$ cat src/rtl/audio_pkg.sv
// audio_pkg: shared types and default constants for the serial audio transmitter.
//   state_t      : link state (IDLE / RUN)
//   SAMPLE_W     : default sample width
//   SLOT_BITS    : default bclk periods per channel slot
//   BCLK_DIV     : default clk cycles per bclk half-period
//   FRAME_CYCLES : clk cycles per stereo frame at the defaults
//   ptr_width()  : counter width helper that never returns zero
package audio_pkg;

    typedef enum logic [0:0] {
        IDLE = 1'b0,
        RUN  = 1'b1
    } state_t;

    localparam int SAMPLE_W       = 7;
    localparam int SLOT_BITS      = 16;
    localparam int BCLK_DIV       = 4;
    localparam int DEF_FIFO_DEPTH = 4;
    localparam int FRAME_CYCLES   = 4 * SLOT_BITS * BCLK_DIV;

    // Width of a counter that must hold 0..n-1; a 1-entry range still needs one bit.
    function automatic int ptr_width(input int n);
        if (n > 1) begin
            return $clog2(n);
        end else begin
            return 1;
        end
    endfunction

endpackage

$ cat src/rtl/audio_sample_fifo.sv
// audio_sample_fifo: synchronous sample FIFO between the tone generators and the serial link.
//   clk, reset_n : clock and synchronous active-low reset
//   push, pop    : write / read requests (ignored when full / empty respectively)
//   wr_data      : sample to store
//   rd_data      : current head of the FIFO (valid while empty is low)
//   level        : registered occupancy
//   full, empty  : registered occupancy flags
module audio_sample_fifo import audio_pkg::*; #(
    parameter int WIDTH      = SAMPLE_W,
    parameter int FIFO_DEPTH = DEF_FIFO_DEPTH
) (
    input  logic                          clk,
    input  logic                          reset_n,
    input  logic                          push,
    input  logic                          pop,
    input  logic [WIDTH-1:0]              wr_data,
    output logic [WIDTH-1:0]              rd_data,
    output logic [$clog2(FIFO_DEPTH):0]   level,
    output logic                          full,
    output logic                          empty
);

    localparam int PTR_W = ptr_width(FIFO_DEPTH);
    localparam int LVL_W = $clog2(FIFO_DEPTH) + 1;
    localparam logic [PTR_W-1:0] PTR_ONE   = PTR_W'(1);
    localparam logic [LVL_W-1:0] LVL_ONE   = LVL_W'(1);
    localparam logic [LVL_W-1:0] LVL_DEPTH = LVL_W'(FIFO_DEPTH);

    logic [WIDTH-1:0] mem_r [FIFO_DEPTH];
    logic [PTR_W-1:0] wr_ptr_r;
    logic [PTR_W-1:0] rd_ptr_r;
    logic [LVL_W-1:0] level_r;
    logic             full_r;
    logic             empty_r;
    logic             do_push_s;
    logic             do_pop_s;
    logic [LVL_W-1:0] level_next_s;

    // Qualify requests against the registered flags and form the next occupancy.
    always_comb begin
        do_push_s    = push && !full_r;
        do_pop_s     = pop && !empty_r;
        level_next_s = level_r;
        if (do_push_s && !do_pop_s) begin
            level_next_s = level_r + LVL_ONE;
        end else if (!do_push_s && do_pop_s) begin
            level_next_s = level_r - LVL_ONE;
        end else begin
            level_next_s = level_r;
        end
    end

    // Sample storage; contents need no reset because the pointers define validity.
    always_ff @(posedge clk) begin
        if (do_push_s) begin
            mem_r[wr_ptr_r] <= wr_data;
        end
    end

    // Pointers, occupancy and flags; depth is a power of two so pointers wrap naturally.
    always_ff @(posedge clk) begin
        if (!reset_n) begin
            wr_ptr_r <= '0;
            rd_ptr_r <= '0;
            level_r  <= '0;
            full_r   <= 1'b0;
            empty_r  <= 1'b1;
        end else begin
            if (do_push_s) begin
                wr_ptr_r <= wr_ptr_r + PTR_ONE;
            end
            if (do_pop_s) begin
                rd_ptr_r <= rd_ptr_r + PTR_ONE;
            end
            level_r <= level_next_s;
            full_r  <= (level_next_s == LVL_DEPTH);
            empty_r <= (level_next_s == '0);
        end
    end

    assign rd_data = mem_r[rd_ptr_r];
    assign level   = level_r;
    assign full    = full_r;
    assign empty   = empty_r;

endmodule

$ cat src/rtl/audio_serial_tx.sv
// audio_serial_tx: buffers mono samples and sends each one in both slots of a
// left-justified serial frame (bclk, lrclk, sdata, MSB first).
//   clk, reset_n : clock and synchronous active-low reset
//   en           : link enable; dropping it abandons the current frame
//   s_data       : signed sample from the generator
//   s_valid      : s_data valid
//   s_ready      : FIFO has room (registered, independent of en)
//   bclk         : bit clock, 2*BCLK_DIV clk cycles per period
//   lrclk        : 0 = left slot, 1 = right slot
//   sdata        : serial data, changes only as bclk falls or at a frame load
//   frame_start  : one-cycle pulse when a new frame word is loaded
//   underrun     : sticky, set whenever a frame is loaded from an empty FIFO
//   fifo_level   : FIFO occupancy
module audio_serial_tx #(
    parameter int WIDTH      = audio_pkg::SAMPLE_W,
    parameter int SLOT_BITS  = audio_pkg::SLOT_BITS,
    parameter int BCLK_DIV   = audio_pkg::BCLK_DIV,
    parameter int FIFO_DEPTH = audio_pkg::DEF_FIFO_DEPTH
) (
    input  logic                          clk,
    input  logic                          reset_n,
    input  logic                          en,
    input  logic [WIDTH-1:0]              s_data,
    input  logic                          s_valid,
    output logic                          s_ready,
    output logic                          bclk,
    output logic                          lrclk,
    output logic                          sdata,
    output logic                          frame_start,
    output logic                          underrun,
    output logic [$clog2(FIFO_DEPTH):0]   fifo_level
);

    import audio_pkg::*;

    localparam int DIV_W = ptr_width(BCLK_DIV);
    localparam int BIT_W = $clog2(2 * SLOT_BITS);
    localparam int PAD   = SLOT_BITS - WIDTH;

    localparam logic [DIV_W-1:0] DIV_LAST  = DIV_W'(BCLK_DIV - 1);
    localparam logic [DIV_W-1:0] DIV_ONE   = DIV_W'(1);
    localparam logic [BIT_W:0]   BIT_ONE   = (BIT_W + 1)'(1);
    localparam logic [BIT_W:0]   BIT_SLOT  = (BIT_W + 1)'(SLOT_BITS);
    localparam logic [BIT_W:0]   BIT_FRAME = (BIT_W + 1)'(2 * SLOT_BITS);

    state_t                state_r;
    logic [DIV_W-1:0]      div_cnt_r;
    logic                  bclk_r;
    logic [BIT_W-1:0]      bit_cnt_r;
    logic [SLOT_BITS-1:0]  word_r;
    logic                  sdata_r;
    logic                  lrclk_r;
    logic                  frame_start_r;
    logic                  underrun_r;

    logic                  tick_s;
    logic                  fall_s;
    logic [BIT_W:0]        bit_next_s;
    logic [BIT_W:0]        slot_pos_s;
    logic                  lr_next_s;
    logic [SLOT_BITS-1:0]  shifted_s;
    logic                  load_s;
    logic [SLOT_BITS-1:0]  load_word_s;
    logic                  push_s;
    logic                  pop_s;

    logic [WIDTH-1:0]      fifo_rd_data_s;
    logic                  fifo_full_s;
    logic                  fifo_empty_s;

    audio_sample_fifo #(
        .WIDTH      (WIDTH),
        .FIFO_DEPTH (FIFO_DEPTH)
    ) u_fifo (
        .clk     (clk),
        .reset_n (reset_n),
        .push    (push_s),
        .pop     (pop_s),
        .wr_data (s_data),
        .rd_data (fifo_rd_data_s),
        .level   (fifo_level),
        .full    (fifo_full_s),
        .empty   (fifo_empty_s)
    );

    // Divider wrap, falling-edge detect, next bit position and the frame-load decision.
    always_comb begin
        tick_s     = (div_cnt_r == DIV_LAST);
        fall_s     = tick_s && bclk_r;
        bit_next_s = {1'b0, bit_cnt_r} + BIT_ONE;
        if (bit_next_s >= BIT_SLOT) begin
            slot_pos_s = bit_next_s - BIT_SLOT;
            lr_next_s  = 1'b1;
        end else begin
            slot_pos_s = bit_next_s;
            lr_next_s  = 1'b0;
        end
        // The bit to send is the slot position counted from the word MSB.
        shifted_s = word_r << slot_pos_s;
        load_s    = 1'b0;
        case (state_r)
            IDLE:    load_s = en;
            RUN:     load_s = en && fall_s && (bit_next_s == BIT_FRAME);
            default: load_s = 1'b0;
        endcase
        if (fifo_empty_s) begin
            load_word_s = '0;
        end else begin
            // Left-justify the sample in the slot; unsigned extension keeps the pad at zero.
            load_word_s = SLOT_BITS'(fifo_rd_data_s) << PAD;
        end
        push_s = s_valid && !fifo_full_s;
        pop_s  = load_s && !fifo_empty_s;
    end

    // Link state machine with divider, bit counter and registered serial outputs.
    always_ff @(posedge clk) begin
        if (!reset_n) begin
            state_r       <= IDLE;
            div_cnt_r     <= '0;
            bclk_r        <= 1'b0;
            bit_cnt_r     <= '0;
            word_r        <= '0;
            sdata_r       <= 1'b0;
            lrclk_r       <= 1'b0;
            frame_start_r <= 1'b0;
            underrun_r    <= 1'b0;
        end else if (load_s) begin
            state_r       <= RUN;
            div_cnt_r     <= '0;
            bclk_r        <= 1'b0;
            bit_cnt_r     <= '0;
            word_r        <= load_word_s;
            sdata_r       <= load_word_s[SLOT_BITS-1];
            lrclk_r       <= 1'b0;
            frame_start_r <= 1'b1;
            if (fifo_empty_s) begin
                underrun_r <= 1'b1;
            end
        end else begin
            frame_start_r <= 1'b0;
            case (state_r)
                IDLE: begin
                    div_cnt_r <= '0;
                    bclk_r    <= 1'b0;
                    bit_cnt_r <= '0;
                    sdata_r   <= 1'b0;
                    lrclk_r   <= 1'b0;
                end
                RUN: begin
                    if (!en) begin
                        // Abandon the partial frame; queued samples stay in the FIFO.
                        state_r   <= IDLE;
                        div_cnt_r <= '0;
                        bclk_r    <= 1'b0;
                        bit_cnt_r <= '0;
                        word_r    <= '0;
                        sdata_r   <= 1'b0;
                        lrclk_r   <= 1'b0;
                    end else if (tick_s) begin
                        div_cnt_r <= '0;
                        bclk_r    <= ~bclk_r;
                        if (bclk_r) begin
                            // Falling bclk: advance to the next bit; rising edges leave data alone.
                            bit_cnt_r <= bit_next_s[BIT_W-1:0];
                            sdata_r   <= shifted_s[SLOT_BITS-1];
                            lrclk_r   <= lr_next_s;
                        end
                    end else begin
                        div_cnt_r <= div_cnt_r + DIV_ONE;
                    end
                end
                default: begin
                    state_r   <= IDLE;
                    div_cnt_r <= '0;
                    bclk_r    <= 1'b0;
                    bit_cnt_r <= '0;
                    word_r    <= '0;
                    sdata_r   <= 1'b0;
                    lrclk_r   <= 1'b0;
                end
            endcase
        end
    end

    assign s_ready     = ~fifo_full_s;
    assign bclk        = bclk_r;
    assign lrclk       = lrclk_r;
    assign sdata       = sdata_r;
    assign frame_start = frame_start_r;
    assign underrun    = underrun_r;

endmodule

$ cat config.mk
export PLATFORM = ihp-sg13g2
export DESIGN_NAME = audio_serial_tx
export DESIGN_NICKNAME = d
export VERILOG_FILES = /design/src/rtl/audio_pkg.sv /design/src/rtl/audio_sample_fifo.sv /design/src/rtl/audio_serial_tx.sv
export SDC_FILE = /design/constraint.sdc
export NUM_CORES = 1
export LEC_CHECK = 0
export BUFFER_PORTS_ARGS = -buffer_cell sg13g2_buf_1
export CORE_MARGIN = 20
export CORE_UTILIZATION = 48
export DETAILED_ROUTE_END_ITERATION = 7
export MAX_ROUTING_LAYER = Metal4
export PLACE_DENSITY = 0.68
export RECOVER_POWER = 50
export SYNTH_ARGS = -nofsm -noshare
export SYNTH_HDL_FRONTEND = slang
export SYNTH_SLANG_ARGS = --single-unit
$ cat constraint.sdc
create_clock -name clk -period 3.4 [get_ports clk]
set_input_delay 0.68 -clock clk [delete_from_list [all_inputs] [get_ports clk]]
set_output_delay 0.68 -clock clk [all_outputs]
set_load 0.02 [all_outputs]
=== Word-level counts from Yosys, hierarchy flattened ===
Memories as Yosys holds them, arrays and structs flattened. A register that Yosys moved wholly into a read port is not among the register bits.
Index checks and enable logic that the tools add are counted.

* Logic and storage cells: 92
* RAM bits: 28
* Memories kept: 1
* Bits in registers: 38
* Output and inout port bits: 9
* Input bits: 11

* $lt $le $gt $ge: 1
* Reductions and logical operators: 20
* Bitwise operators: 4
* Add/subtract/negate cells: 7
* Shifts and indexed selects: 1
* Equal/unequal tests: 8
* Multiplexer cells: 36

{| class="wikitable"
|+ Memory list
! memory !! depth !! width !! read ports !! clocked after memory_dff !! write ports !! line !! source
|-
| u_fifo.mem_r || 4 || 7 || 1 || 1 || 1 || audio_sample_fifo.sv:29 || <nowiki>logic [WIDTH-1:0] mem_r [FIFO_DEPTH];</nowiki>
|}

{| class="wikitable"
|+ Operators by type and width
! kind !! count
|-
| 16-bit 2-to-1 mux || 4
|-
| 1-bit 2-to-1 mux || 16
|-
| 16-bit by 6-bit << shifter with 16-bit output || 1
|-
| 5-bit 2-to-1 mux || 3
|-
| 5-bit case mux with 2 select lines || 1
|-
| 1-bit logical AND || 9
|-
| 2-bit 2-to-1 mux || 4
|-
| 4-bit by 2-bit != test with 1-bit output (second input constant) || 2
|-
| 1-bit case mux with 2 select lines || 4
|-
| 2-bit AND reduction || 4
|-
| 2-bit by 1-bit adder with 2-bit output (second input constant) || 3
|-
| 5-bit by 1-bit adder with 6-bit output (second input constant) || 1
|-
| 6-bit equality test (second input constant) || 1
|-
| 6-bit by 5-bit greater-or-equal comparator with 1-bit output (second input constant) || 1
|-
| 3-bit 2-to-1 mux || 2
|-
| 6-bit 2-to-1 mux || 1
|-
| 3-bit by 2-bit != test with 1-bit output (second input constant) || 2
|-
| 6-bit by 5-bit subtractor with 6-bit output (second input constant) || 1
|-
| 1-bit zero test || 4
|-
| 1-bit NOT || 4
|-
| 2-bit case mux with 2 select lines || 1
|-
| 3-bit by 1-bit adder with 3-bit output (second input constant) || 1
|-
| 3-bit equality test (second input constant) || 1
|-
| 3-bit zero test || 1
|-
| 5 further kinds || 5
|}

=== Longest topological paths before layout ===
Gate-level depths: netlist (run 1).

* Depth in word-level cells: 11
* Mapped depth: 7
* Depth with buffers taken out: 5

=== Cells and area by module ===
A second synthesis (run 1) with hierarchy kept.

* Cells, all modules: 234
* Area total of the unflattened synthesis: 5076.5 um^2

{| class="wikitable"
|+ By module, submodules not included
! module !! sequential area each (um^2) !! cells each !! instances !! area each (um^2)
|-
| audio_sample_fifo || 1910.6 || 124 || 1 || 3187.7
|-
| audio_serial_tx || 979.8 || 110 || 1 || 1888.8
|}

=== Least setup slack after synthesis (run 1) ===
OpenSTA, ideal clock, no wires.

* Path kind: in2reg
* Start point: input port s_valid
* End point: memory u_fifo.mem_r[0][0] in the netlist's numbering
* Setup time: 0.122 ns
* Arrival: 1.485 ns
* Cell stages on the path: 5
* Path buffers: 1
* Data required time: 3.278 ns
* Setup slack: 1.793 ns
* Path through: nor2b_1 > nor2b_1 > nor2b_1 > buf_1 > mux2_1

* Longest elaborated chain between the ends: 4

{| class="wikitable"
|+ Ends and longest elaborated chain
! item !! line !! source
|-
| from (decl) || audio_serial_tx.sv:24 || <nowiki>input logic s_valid,</nowiki>
|-
| 1-bit logical AND || audio_serial_tx.sv:112 || <nowiki>push_s = s_valid && !fifo_full_s;</nowiki>
|-
| 1-bit logical AND || audio_sample_fifo.sv:41 || <nowiki>do_push_s = push && !full_r;</nowiki>
|-
| 1-bit 2-to-1 mux || audio_sample_fifo.sv:55 || <nowiki>if (do_push_s) begin</nowiki>
|-
| 1-bit 2-to-1 mux (not written as such) || audio_sample_fifo.sv:56 || <nowiki>mem_r[wr_ptr_r] <= wr_data;</nowiki>
|-
| to (decl) || audio_sample_fifo.sv:29 ||
|}

Every way passes these cells.

=== Final worst setup path (run 1) ===
* Start point: register bit_cnt_r[0]
* End point: register u_fifo.level_r[0] (netlist: u_fifo.level[0])

* Longest elaborated chain between the ends: 9
* Elaborated cells between the ends (all ways): 11
* Classes of those cells: add/sub: 1; eq/ne: 1; mux: 3; reduce/logical: 6

{| class="wikitable"
|+ Ends and longest elaborated chain
! item !! line !! source
|-
| from (decl) || audio_serial_tx.sv:49 || <nowiki>logic [BIT_W-1:0] bit_cnt_r;</nowiki>
|-
| from (signal assigned) || audio_serial_tx.sv:165 || <nowiki>bit_cnt_r <= bit_next_s[BIT_W-1:0];</nowiki>
|-
| 5-bit by 1-bit adder with 6-bit output * || audio_serial_tx.sv:90 || <nowiki>bit_next_s = {1'b0, bit_cnt_r} + BIT_ONE;</nowiki>
|-
| 6-bit equality test * || audio_serial_tx.sv:103 || <nowiki>RUN: load_s = en && fall_s && (bit_next_s == BIT_FRAME);</nowiki>
|-
| 1-bit logical AND * || audio_serial_tx.sv:103 ||
|-
| 1-bit case mux with 2 select lines * || audio_serial_tx.sv:101 || <nowiki>case (state_r)</nowiki>
|-
| 1-bit logical AND * || audio_serial_tx.sv:113 || <nowiki>pop_s = load_s && !fifo_empty_s;</nowiki>
|-
| 1-bit logical AND * || audio_sample_fifo.sv:42 || <nowiki>do_pop_s = pop && !empty_r;</nowiki>
|-
| 1-bit logical AND or 1-bit zero test (tied branches) || audio_sample_fifo.sv:46, audio_sample_fifo.sv:44 ||
|-
| 3-bit 2-to-1 mux or 1-bit logical AND (tied branches) || audio_sample_fifo.sv:46, audio_sample_fifo.sv:44 ||
|-
| 3-bit 2-to-1 mux * || audio_sample_fifo.sv:44 || <nowiki>if (do_push_s && !do_pop_s) begin</nowiki>
|-
| to (signal assigned) || audio_sample_fifo.sv:75 || <nowiki>level_r <= level_next_s;</nowiki>
|-
| to (decl) || audio_sample_fifo.sv:32 || <nowiki>logic [LVL_W-1:0] level_r;</nowiki>
|}

Every way passes the cells marked *; elsewhere a longest branch is shown, timed or not.
A chain may end at the register's enable or synchronous reset.

==> reports/metrics.sh, run 1 <==
WIRE_LENGTH_OF_THE_FIRST_GLOBAL_ROUTING_PASS_MM=11.5
DRTPASS1ITERATIONS=4
FAILING_CHECKS='max-fanout violations'
WORST_SLEW_MARGIN_RELATIVE_TO_ITS_LIMIT=0.811
POWER_PER_CELL_AREA_mW_PER_MM2=320
SYN_INST=228
FINALSETUPVIOLATIONS=0
CRITPATHKIND='reg -> reg'
GLOBAL_ROUTE.USAGE.TOTAL=0.0740
POST_SYNTHESIS_COMPOUND_GATE_AREA_FRACTION=0.0378
CLK_PIN_SLEW_WORST_PATHS_NS=0.03
MAX_SLEW.WORST_PIN.SLEW_NS=0.473
DIE_WIDTH_UM=142
YOSYS_TOP_CELL_BY_AREA='dfrbpq_1'
TIMING.MAX_CAP.VIOLATIONS=0
DESIGN_AREA_MM2=0.00589
HTREE_NUM_LEVELS=4
WORSTPATHMAXFANOUT=8
PWR-SHARE-COMB=0.087
AVGROUTEDWIREPERCELL_UM=21.5
SYNTHESIS.YOSYS.WARNINGS=1
R2R-END='u_fifo.level[0]$_SDFF_PN0_'
FF2FF_SETUP_SLACK_NS=1.78
NUMBER_OF_GLOBAL_ROUTE_VIAS_BEFORE_REPAIR=1880
SETUP_CRIT_END_KIND='flip-flop'
TYPE_OF_ORIGIN_OF_THE_CRITICAL_PATH='flip-flop'
FINAL.SETUP.TNS_NS=0
CRIT_END='u_fifo.level[0]$_SDFF_PN0_'
FRACTION_OF_POST_SYNTHESIS_CELL_AREA_IN_THE_TOP_CELL_TYPE_BY_AREA=0.580
FINAL.SETUP.WORST_SLACK_NS=1.78
SLEW_VIOLATIONS=0
MIN_PERIOD_NS=1.62
PORT_BUFFERS=19
CELLLEAKAGEPOWER_uW=0.287
NUMCTSBUFFERS=17
CRIT_PATH_TOP_DELAY_CELL='o21ai_1'
NUMCLOCKSINKS=59
NUMBER_OF_BUFFERS_ADDED_TO_FIX_HOLD_VIOLATIONS_AFTER_CTS=0
CTS.REPAIR_TIMING.SETUP_BUFFER_COUNT=0
NETLIST_AREA_MM2=0.00499
SYNTHTOPCELLSBYAREA='dfrbpq_1 58%, mux2_1 12%, mux4_1 5.3%'
HOLD_CLASS='reg -> reg'
ROUTE.ANTENNA.REMAINING_NETS=0
CRIT_ARRIVAL_NS=1.81
FLOORPLAN.DIE_AREA_MM2=0.0201
SHARE_CLK_OF_TOTAL_POWER=0.292
DRV_FANOUT=1
SYNTHTOLAYOUTAREAGROWTH_PCT=18.2
SYNTH-SEQ-CELLS=59
SHARE_OF_POST_ROUTE_CELLS_WITH_DRIVE_STRENGTH_ABOVE_1=0.0586
IR_WORST_VDD_mV=1.88
PWR-SHARE-SEQ=0.621
CLK_PATH_BUF_DEPTH=2
REG2REGPATHDEPTH=6
DETAILROUTE.VIA_COUNT=1732
TAPCELL.INSERTED=0
ANTENNA_DIODE_COUNT=0
CORE-AREA_MM2=0.0100
XOR_XNOR_SHARE_OF_THE_SYNTHESIZED_AREA=0.0349
FIN_SKEW_NS=0.00397
SYNTHSIMPLEGATEAREAFRAC=0.142
SYNTH_COMB_AREA_LEADER='multiplexers'
CLOCK-ROOT-BUFFER='buf_4'
DPL-INSTANCE-AREA_MM2=0.00548
POWER.SWITCHING_uW=307
POST_SYNTH_NUM_CELL_TYPES=28
FIRST_ITER_VIOLATIONS=81
PERIOD_SHARE=0.478
INITIAL_UTILIZATION=0.499
CELLINTERNALPOWER_uW=1580
SYNTH-SEQ-AREA-SHARE=0.580
WORSTPATHCELLLIST='nand4_1 > o21ai_1 > and2_1 > buf_1 > nor2_1 > nor3_1'
P_SW_FRAC=0.163
INSERTION_DELAY_NS=0.33
MAX_CLOCK_FREQ_GHz=0.616
ROUTED_WL_MM=6.96
DETAILED_PLACE_HPWL_MM=5.16
GRT_SETUP_UNREPAIRED='false'
RUN_STATUS='complete, but fails checks'
POST_PLACE_SETUP_SLACK_NS=1.45
CRIT_PATH_MAX_INCR_DELAY_NS=0.41
PLACE.GP.CONGESTION=0.580
TOTAL_POWER_uW=1890
POST_SYNTH_MUX_AREA_SHARE=0.174
CTS_TREE='built'
FINALNETCOUNT=332
INITIAL_ANTENNA_VIOLATION_COUNT=0
GR-TOTAL-OVERFLOW=0
REQUIRED_NS=3.59
BOUNDARYPINS=20
GRT_MAX_DEGREE=17
PLACEMENT_ROWS=26
POST_CTS_RESIZE_COUNT=0
TIMING.RR.START='bit_cnt_r[0]$_SDFFE_PP0P_'
WORST_SETUP_PATH_STARTPOINT='bit_cnt_r[0]$_SDFFE_PP0P_'
DRT-VIAS-PER-INSTANCE=5.35
HOLD_VIOL_FINAL=0
REMAINING_DRC_ERRORS=0
AVGSYNTHCELLAREA_UM2=21.9
DIE_HEIGHT_UM=142
==> layer usage <==
layer	part of all wire	vias to the layer above	wire, µm	GRT usage
Metal1	-	989	-	-
Metal2	0.57	739	3950	0.137
Metal3	0.43	4	2990	0.0823
Metal4	0.0014	0	10	0
Metal5	0	-	0	-
==> stage by stage <==
step                       util  cells  hold slack (ns)
after global routing      0.589    324            0.310
after CTS                 0.589    324            0.294
final                     0.589    324            0.289
after global placement    0.548    302            0.284
after floorplan               -    286            0.277
after detailed placement  0.548    302            0.287
==> placed cells by master (no fill, tap or decap) <==
cell,count
inv_1,12
tiehi,59
nand2_1,8
a21oi_1,4
nand2_2,1
nand2b_1,1
and3_1,3
mux2_1,33
buf_1,25
mux4_1,7
and2_1,7
a221oi_1,1
nand3_1,9
and4_1,1
or2_1,3
nor2_1,29
nand4_1,7
nand3b_1,1
nor2b_1,4
o21ai_1,8
buf_8,16
xnor2_1,7
or3_2,1
a22oi_1,6
nor4_1,1
nor3_1,5
buf_4,1
xor2_1,5
dfrbpq_1,59
==> registers in the layout, summed over array words and instances, names as in the netlist, named ones only <==
name	count
bclk	1
u_fifo.mem_r	28
underrun	1
frame_start	1
div_cnt_r	2
u_fifo.rd_ptr_r	2
word_r	7
state_r	1
u_fifo.empty	1
u_fifo.full	1
sdata	1
lrclk	1
u_fifo.wr_ptr_r	2
bit_cnt_r	5
u_fifo.level	3
==> worst max-delay path: cells and delay by family (launching register included) <==
| kind | cells | cell delay [ns] |
|---|---|---|
| compound gates | 1 | 0.41 |
| flops | 1 | 0.27 |
| simple gates | 4 | 0.63 |
| buf+inv | 1 | 0.18 |
==> layout make-up <==
type	count	area, µm²
Multi-Input combinational cell	152	1940
Tie cell	59	428
Inverter	7	38.1
Timing Repair Buffer	25	181
Sequential cell	59	2890
Clock inverter	5	27.2
Clock buffer	17	392
Fill cell	513	4110
==> cell families (layout without fill, tap and decap cells) <==
family,after synthesis,count (layout)
multiplexers,40,40
AND/OR/NAND/NOR,81,81
XOR/XNOR,12,12
flip-flops,59,59
buffers and inverters,16,54
AO/OA/AOI/OAI,19,19
other,1,59
==> synth_stat cells <==
| cell | number |
|---|---|
| a21oi_1 | 4 |
| a221oi_1 | 1 |
| a22oi_1 | 6 |
| and2_1 | 7 |
| and3_1 | 3 |
| and4_1 | 1 |
| buf_1 | 6 |
| buf_8 | 3 |
| dfrbpq_1 | 59 |
| inv_1 | 7 |
| mux2_1 | 33 |
| mux4_1 | 7 |
| nand2_1 | 8 |
| nand2_2 | 1 |
| nand2b_1 | 1 |
| nand3_1 | 9 |
| nand3b_1 | 1 |
| nand4_1 | 7 |
| nor2_1 | 29 |
| nor2b_1 | 4 |
| nor3_1 | 5 |
| nor4_1 | 1 |
| o21ai_1 | 8 |
| or2_1 | 3 |
| or3_2 | 1 |
| tiehi | 1 |
| xnor2_1 | 7 |
| xor2_1 | 5 |
==> how the worst min path moves through the flow <==
stage | endpoint | cells after the start | startpoint | slack (ns)
after floorplan | word_r[15]$_SDFFE_PN0P_ | 2 | word_r[15]$_SDFFE_PN0P_ | 0.28
after global placement | underrun$_SDFFE_PN0P_ | 2 | underrun$_SDFFE_PN0P_ | 0.28
after detailed placement | underrun$_SDFFE_PN0P_ | 2 | underrun$_SDFFE_PN0P_ | 0.29
after CTS | underrun$_SDFFE_PN0P_ | 2 | underrun$_SDFFE_PN0P_ | 0.29
after global routing | underrun$_SDFFE_PN0P_ | 2 | underrun$_SDFFE_PN0P_ | 0.31
final | underrun$_SDFFE_PN0P_ | 2 | underrun$_SDFFE_PN0P_ | 0.29
==> power groups by stage <==
stage / combinational (µW) / sequential [µW] / clock, µW
6_report: 164 / 1170 / 551
5_1_grt: 180 / 1180 / 594
4_1_cts: 166 / 1170 / 565
3_5_place_dp: 164 / 1180 / 0
3_3_place_gp: 159 / 1180 / 0
2_1_floorplan: 138 / 1160 / 0
Note: power is estimated with default switching activity, not from simulation.
==> run 2, diff against run 1 <==
- clock period: 3.4 -> 1.6 ns (I/O delays scaled with it)
==> run 2 against run 1 <==
- the flow still finishes with violations (max-fanout violations)
- total power is 110% higher
- via count grew 2.0%
- global-route usage barely moved
- critical path type unchanged
- combinational power rose by 120%
- final cell count increased by 1.5%
==> reports/metrics.sh, run 2 (synthesis results as in run 1) <==
RUN_STATUS='complete, but fails checks'
FAILING_CHECKS='max-fanout violations'
NUMBER_OF_BUFFERS_ADDED_TO_FIX_HOLD_VIOLATIONS_AFTER_CTS=0  # unchanged
FINAL_CELL_MIX='59 x dfrbpq_1, 59 x tiehi, 33 x mux2_1'
ROUTED_WL_MM=7.01  # +0.78%
HOLD_PATH_STARTPOINT='reset_n'
GLOBAL_ROUTE.USAGE.TOTAL=0.0738  # -0.000141
SHARE_OF_POST_ROUTE_CELLS_WITH_DRIVE_STRENGTH_ABOVE_1=0.0608  # +0.00215
SETUP_CRIT_END_KIND='flip-flop'
PLACEMENT_ROWS=26  # unchanged
HOLD_PATH_SINK='u_fifo.empty$_SDFF_PN1_'
FF2FF_SETUP_SLACK_NS=0.21  # -1.57 ns
CLOCK-ROOT-BUFFER='buf_4'
FINALSETUPVIOLATIONS=0  # unchanged
BOUNDARYPINS=20  # unchanged
TIMING.RR.START='bit_cnt_r[0]$_SDFFE_PP0P_'
AVGROUTEDWIREPERCELL_UM=21.3  # -0.76%
LARGEST_REGISTERS='u_fifo.mem_r x28, word_r x7, bit_cnt_r x5'
NFILLCELLS=522  # +1.8%
DRV_FANOUT=1  # unchanged
NUMBER_OF_GLOBAL_ROUTE_VIAS_BEFORE_REPAIR=2008  # +6.8%
GROUTE.LAYER.METAL2.USAGE=0.129  # -0.00775
FINALNETCOUNT=337  # +1.5%
NUMCLOCKSINKS=59  # unchanged
FINAL.SETUP.TNS_NS=0  # unchanged
NUMCTSBUFFERS=17  # unchanged
MAX_SLEW.WORST_PIN.SLEW_NS=0.374  # -0.0995 ns
SYNTHTOLAYOUTAREAGROWTH_PCT=19.0
CELLLEAKAGEPOWER_uW=0.284  # -1.2%
WORST_SLEW_MARGIN_RELATIVE_TO_ITS_LIMIT=0.851  # +0.0397
HOLD_VIOL_FINAL=0  # unchanged
HTREE_NUM_LEVELS=4  # unchanged
TYPE_OF_ORIGIN_OF_THE_CRITICAL_PATH='flip-flop'
HOLD-WORST-SLACK_NS=0.213  # -0.0768 ns
POSTLAYOUTCOREUTIL=0.593  # +0.00381
GLOBALROUTE.BUSIESTLAYER='Metal2'
CRIT_ARRIVAL_NS=1.60  # -0.21 ns
DP.CELLS=307  # +1.7%
TIMING.MAX_CAP.VIOLATIONS=0  # unchanged
WORSTPATHMAXFANOUT=8  # unchanged
POST_CTS_RESIZE_COUNT=0  # unchanged
MIN_PATH_CELLS=2  # unchanged
FIRST_ITER_VIOLATIONS=54  # -33%
INITIAL_ANTENNA_VIOLATION_COUNT=0  # unchanged
ROUTE.ANTENNA.REMAINING_NETS=0  # unchanged
WIRE_LENGTH_OF_THE_FIRST_GLOBAL_ROUTING_PASS_MM=11.6  # +0.94%
INSERTION_DELAY_NS=0.33  # about the same
MULTI_INPUT_COMB_AREA_MM2=0.00194  # unchanged
FIN_SKEW_NS=0.00670  # +0.00273 ns
CRITPATHKIND='reg -> reg'
POWER_PER_CELL_AREA_mW_PER_MM2=676  # +110%
PLACE.GP.CONGESTION=0.581  # +0.12%
PERIOD_SHARE=0.870  # +0.392
REQUIRED_NS=1.81  # -1.78 ns
R2R-END='u_fifo.level[1]$_SDFF_PN0_'
MAX_CLOCK_FREQ_GHz=0.719  # +17%
USE_METAL4=0  # unchanged
REMAINING_DRC_ERRORS=0  # unchanged
SLEW_VIOLATIONS=0  # unchanged
DETAILROUTE.VIA_COUNT=1766  # +2.0%
DIE_HEIGHT_UM=142  # unchanged
TAPCELL.INSERTED=0  # unchanged
DETAILED_PLACE_HPWL_MM=5.23  # +1.4%
DRT-VIAS-PER-INSTANCE=5.37  # +0.41%
PORT_BUFFERS=19  # unchanged
MIN_PERIOD_NS=1.39  # -0.233 ns
CTS.REPAIR_TIMING.SETUP_BUFFER_COUNT=0  # unchanged
CLK_PATH_BUF_DEPTH=2  # unchanged
CLK_PIN_SLEW_WORST_PATHS_NS=0.03  # about the same
GR-TOTAL-OVERFLOW=0  # unchanged
IR_WORST_VDD_mV=6.82  # +260%
FF_LATCH_AREA_MM2=0.00289  # unchanged
FLOORPLAN.DIE_AREA_MM2=0.0201  # unchanged
GRT_SETUP_UNREPAIRED='false'
HOLD_CLASS='in -> reg'
CTS_TREE='built'
GRT_MAX_DEGREE=17  # unchanged
DRTPASS1ITERATIONS=4  # unchanged
DIE_WIDTH_UM=142  # unchanged
METAL3_RESOURCE_USE_GR=0.0878  # +0.00551
ANTENNA_DIODE_COUNT=0  # unchanged
REGMOSTFLOPS='u_fifo.mem_r'
LARGEST_REGISTER_FF_COUNT=28  # unchanged
INSTANCES_NO_FILL=329  # +1.5%
REG2REGPATHDEPTH=6  # unchanged
INITIAL_UTILIZATION=0.499  # unchanged
CORE-AREA_MM2=0.0100  # unchanged
-- run 2: changes by cell type in the layout (fill, tap and decap cells not counted), sizes merged --
| cell | delta |
|---|---|
| buf | +5 |
-- run 2: worst max-delay path by stage --
stage | start | endpoint | slack, ns | cells past startpoint
CTS | bit_cnt_r[0]$_SDFFE_PP0P_ | u_fifo.level[1]$_SDFF_PN0_ | 0.21 | 6
floorplan | bit_cnt_r[2]$_SDFFE_PP0P_ | u_fifo.level[2]$_SDFF_PN0_ | 0.26 | 7
global placement | bit_cnt_r[0]$_SDFFE_PP0P_ | u_fifo.level[1]$_SDFF_PN0_ | 0.22 | 6
global route | bit_cnt_r[0]$_SDFFE_PP0P_ | u_fifo.level[1]$_SDFF_PN0_ | 0.12 | 6
finish | bit_cnt_r[0]$_SDFFE_PP0P_ | u_fifo.level[1]$_SDFF_PN0_ | 0.21 | 6
detailed placement | bit_cnt_r[0]$_SDFFE_PP0P_ | u_fifo.level[1]$_SDFF_PN0_ | 0.22 | 6
-- run 2: area by class of cell --
type / instances / share of cell area
clock buffer: 17 / 0.0661
clock inverter: 5 / 0.00459
inverter: 7 / 0.00642
multi-input combinational: 152 / 0.327
sequential: 59 / 0.487
tie: 59 / 0.0722
timing repair buffer: 30 / 0.0370
-- run 2: worst max-delay path: stages (launching register included) --
cell      delay [ns]
dfrbpq_1        0.26
nand4_1         0.20
o21ai_1         0.24
buf_1           0.18
nand2_2         0.09
mux2_1          0.16
mux2_1          0.15
-- run 2: where the power goes --
group / internal (µW) / total (µW) / switching, µW
combinational: 222 / 359 / 137
sequential: 2380 / 2480 / 104
clock: 760 / 1170 / 410
-- run 2: metal layers --
layer,share of wire,vias up,wire length (µm)
Metal1,-,1002,-
Metal2,0.55,754,3850
Metal3,0.45,10,3120
Metal4,0.0046,0,32
Metal5,0,-,0
-- run 2: per-stage QoR --
stage          total power (µW)  setup slack [ns]  instance area [µm²]
2_1_floorplan              2760             0.259                 5410
3_3_place_gp               2850             0.219                 5510
3_5_place_dp               2860             0.222                 5510
4_1_cts                    4050             0.213                 5930
5_1_grt                    4150             0.116                 5930
6_report                   4010             0.209                 5930
==> run 3, diff against run 2 <==
- CELL_PAD_IN_SITES_DETAIL_PLACEMENT: default -> 1
- CELL_PAD_IN_SITES_GLOBAL_PLACEMENT: default -> 1
- CORE_UTILIZATION: 48 -> 30
- PLACE_DENSITY: 0.68 -> default
- PLACE_DENSITY_LB_ADDON: default -> 0.1
==> run 3 against run 2 <==
- the run still ends with max-fanout violations unresolved
- worst setup slack improved by 0.12 ns
- sequential power barely moved
- non-clock buffer count increased by 5
- worst hold slack got worse by 0.011 ns
- die area grew 42%
- combinational power hardly changed
- final cell count is 1.5% higher
- clock power about the same
- maximum frequency increased by 9.9%
- sequential share of layout area decreased by 0.31 points
- cell area is 0.64% higher
- critical path type unchanged
- largest cell class unchanged
==> reports/metrics.sh, run 3 (synthesis results as in run 1) <==
RUN_STATUS='complete, but fails checks'
FAILING_CHECKS='max-fanout violations'
SHARE_OF_POST_ROUTE_CELLS_WITH_DRIVE_STRENGTH_ABOVE_1=0.0629  # +0.00208
GRT_MAX_DEGREE=17  # unchanged
NUMCLOCKSINKS=59  # unchanged
WIRE_LENGTH_OF_THE_FIRST_GLOBAL_ROUTING_PASS_MM=12.9  # +11%
DPL-INSTANCE-AREA_MM2=0.00555  # +0.72%
CELLLEAKAGEPOWER_uW=0.629  # +120%
ROUTE.ANTENNA.REMAINING_NETS=0  # unchanged
CLOCK-ROOT-BUFFER='buf_4'
FIN_SKEW_NS=0.00222  # -0.00448 ns
NUMBER_OF_BUFFERS_ADDED_TO_FIX_HOLD_VIOLATIONS_AFTER_CTS=0  # unchanged
FLOORPLAN.DIE_AREA_MM2=0.0285  # +42%
INITIAL_ANTENNA_VIOLATION_COUNT=0  # unchanged
CORE-AREA_MM2=0.0160  # +60%
HTREE_NUM_LEVELS=4  # unchanged
ANTENNA_DIODE_COUNT=0  # unchanged
DIE_HEIGHT_UM=169  # +19%
DRV_FANOUT=1  # unchanged
ROUTED_WL_MM=7.97  # +14%
FINALSETUPVIOLATIONS=0  # unchanged
INSERTION_DELAY_NS=0.33  # about the same
INITIAL_UTILIZATION=0.311  # -0.188
CRIT_ARRIVAL_NS=1.46  # -0.14 ns
REGMOSTFLOPS='u_fifo.mem_r'
WORSTPATHCELLLIST='nand4_1 > o21ai_1 > buf_1 > and3_1 > nor2_1 > o21ai_1'
AVGROUTEDWIREPERCELL_UM=23.9  # +12%
DETAILROUTE.VIA_COUNT=1783  # +0.96%
LARGEST_REGISTER_FF_COUNT=28  # unchanged
GR-TOTAL-OVERFLOW=0  # unchanged
POWER_PER_CELL_AREA_mW_PER_MM2=675  # -0.18%
FINALNETCOUNT=342  # +1.5%
DETAILED_PLACE_HPWL_MM=6.02  # +15%
LARGEST_REGISTERS='u_fifo.mem_r x28, word_r x7, bit_cnt_r x5'
MULTI_INPUT_COMB_AREA_MM2=0.00194  # unchanged
NFILLCELLS=1112  # +110%
FF_LATCH_AREA_MM2=0.00289  # unchanged
PORT_BUFFERS=19  # unchanged
TIMING.MAX_CAP.VIOLATIONS=0  # unchanged
SYNTHTOLAYOUTAREAGROWTH_PCT=19.7
NUMBER_OF_GLOBAL_ROUTE_VIAS_BEFORE_REPAIR=2081  # +3.6%
REQUIRED_NS=1.80  # about the same
PERIOD_SHARE=0.792  # -0.0780
TOP_CELL_BY_COUNT_WORST_PATH='o21ai_1'
CTS_TREE='built'
SETUP_CRIT_END_KIND='flip-flop'
CRITPATHKIND='reg -> reg'
DIE_WIDTH_UM=169  # +19%
TAPCELL.INSERTED=0  # unchanged
DRT-VIAS-PER-INSTANCE=5.34  # -0.55%
MIN_PERIOD_NS=1.27  # -0.125 ns
CLK_PATH_BUF_DEPTH=2  # unchanged
HOLD_VIOL_FINAL=0  # unchanged
PLACE.GP.CONGESTION=0.580  # -0.14%
HOLD-WORST-SLACK_NS=0.202  # -0.0106 ns
CRIT_PATH_TOP_DELAY_CELL='dfrbpq_1'
NUMCTSBUFFERS=17  # unchanged
REMAINING_DRC_ERRORS=0  # unchanged
MAX_CLOCK_FREQ_GHz=0.790  # +9.9%
FIRST_ITER_VIOLATIONS=36  # -33%
IR_WORST_VDD_mV=3.60  # -47%
HOLD_CLASS='in -> reg'
POST_CTS_RESIZE_COUNT=0  # unchanged
DESIGN_AREA_MM2=0.00597  # +0.64%
WORSTPATHMAXFANOUT=6  # -2
MAX_SLEW.WORST_PIN.SLEW_NS=0.370  # -0.00405 ns
CLK_PIN_SLEW_WORST_PATHS_NS=0.03  # about the same
GLOBAL_ROUTE.USAGE.TOTAL=0.0576  # -0.0162
SLEW_VIOLATIONS=0  # unchanged
CRIT_PATH_MAX_INCR_DELAY_NS=0.25  # about the same
WORST_SLEW_MARGIN_RELATIVE_TO_ITS_LIMIT=0.853  # +0.00161
GRT_SETUP_UNREPAIRED='false'
PLACEMENT_ROWS=33  # +27%
FINAL.SETUP.TNS_NS=0  # unchanged
POSTLAYOUTCOREUTIL=0.372  # -0.221
DRTPASS1ITERATIONS=4  # unchanged
CTS.REPAIR_TIMING.SETUP_BUFFER_COUNT=0  # unchanged
FINAL_CELL_MIX='59 x dfrbpq_1, 59 x tiehi, 33 x mux2_1, 33 x buf_1, 29 x nor2_1'
BOUNDARYPINS=20  # unchanged
TYPE_OF_ORIGIN_OF_THE_CRITICAL_PATH='flip-flop'
==> run 3: cell count changes in the layout (fill, tap and decap cells not counted), sizes merged <==
cell / delta
buf: +5
==> run 3: worst paths after layout <==
| kind | from | cells past startpoint | to | slack, ns |
|---|---|---|---|---|
| setup / recovery | div_cnt_r[0]$_SDFF_PP0_ | 6 | u_fifo.full$_SDFF_PN0_ | 0.33 |
| hold / removal | reset_n | 2 | state_r$_SDFF_PN0_ | 0.20 |
| setup reg to reg | div_cnt_r[0]$_SDFF_PP0_ | 6 | u_fifo.full$_SDFF_PN0_ | 0.33 |
| hold reg to reg | underrun$_SDFFE_PN0P_ | 2 | underrun$_SDFFE_PN0P_ | 0.29 |
==> run 3: worst max-delay path, delay by kind of cell (launching register included) <==
family	cells	cell delay, ns
buffers and inverters	1	0.16
flip-flops	1	0.25
AND/OR/NAND/NOR	3	0.40
AO/OA/AOI/OAI	2	0.33
==> run 3: per-layer routing <==
metal | track usage | vias to the layer above | wire (µm)
Metal5 | - | - | 0
Metal1 | - | 1012 | -
Metal4 | 0.000643 | 0 | 28
Metal2 | 0.0998 | 765 | 4290
Metal3 | 0.0689 | 6 | 3650
==> run 3: cell type report <==
cell class	instances	area share
Sequential cell	59	0.484
Multi-Input combinational cell	152	0.325
Tie cell	59	0.0717
Clock buffer	17	0.0656
Timing Repair Buffer	35	0.0431
Inverter	7	0.00638
Clock inverter	5	0.00456
==> run 3: through the flow <==
step | power (µW) | setup WS [ns] | std cells
finish | 4030 | 0.334 | 334
detailed placement | 2870 | 0.216 | 312
floorplan | 2760 | 0.259 | 286
global placement | 2860 | 0.195 | 312
CTS | 4070 | 0.297 | 334
global route | 4190 | 0.195 | 334
==> run 3: where the power goes <==
part / total (µW) / switching, µW / internal (µW)
Combinational: 358 / 135 / 223
Clock: 1190 / 427 / 760
Sequential: 2480 / 106 / 2380
Total: 4030 / 668 / 3360
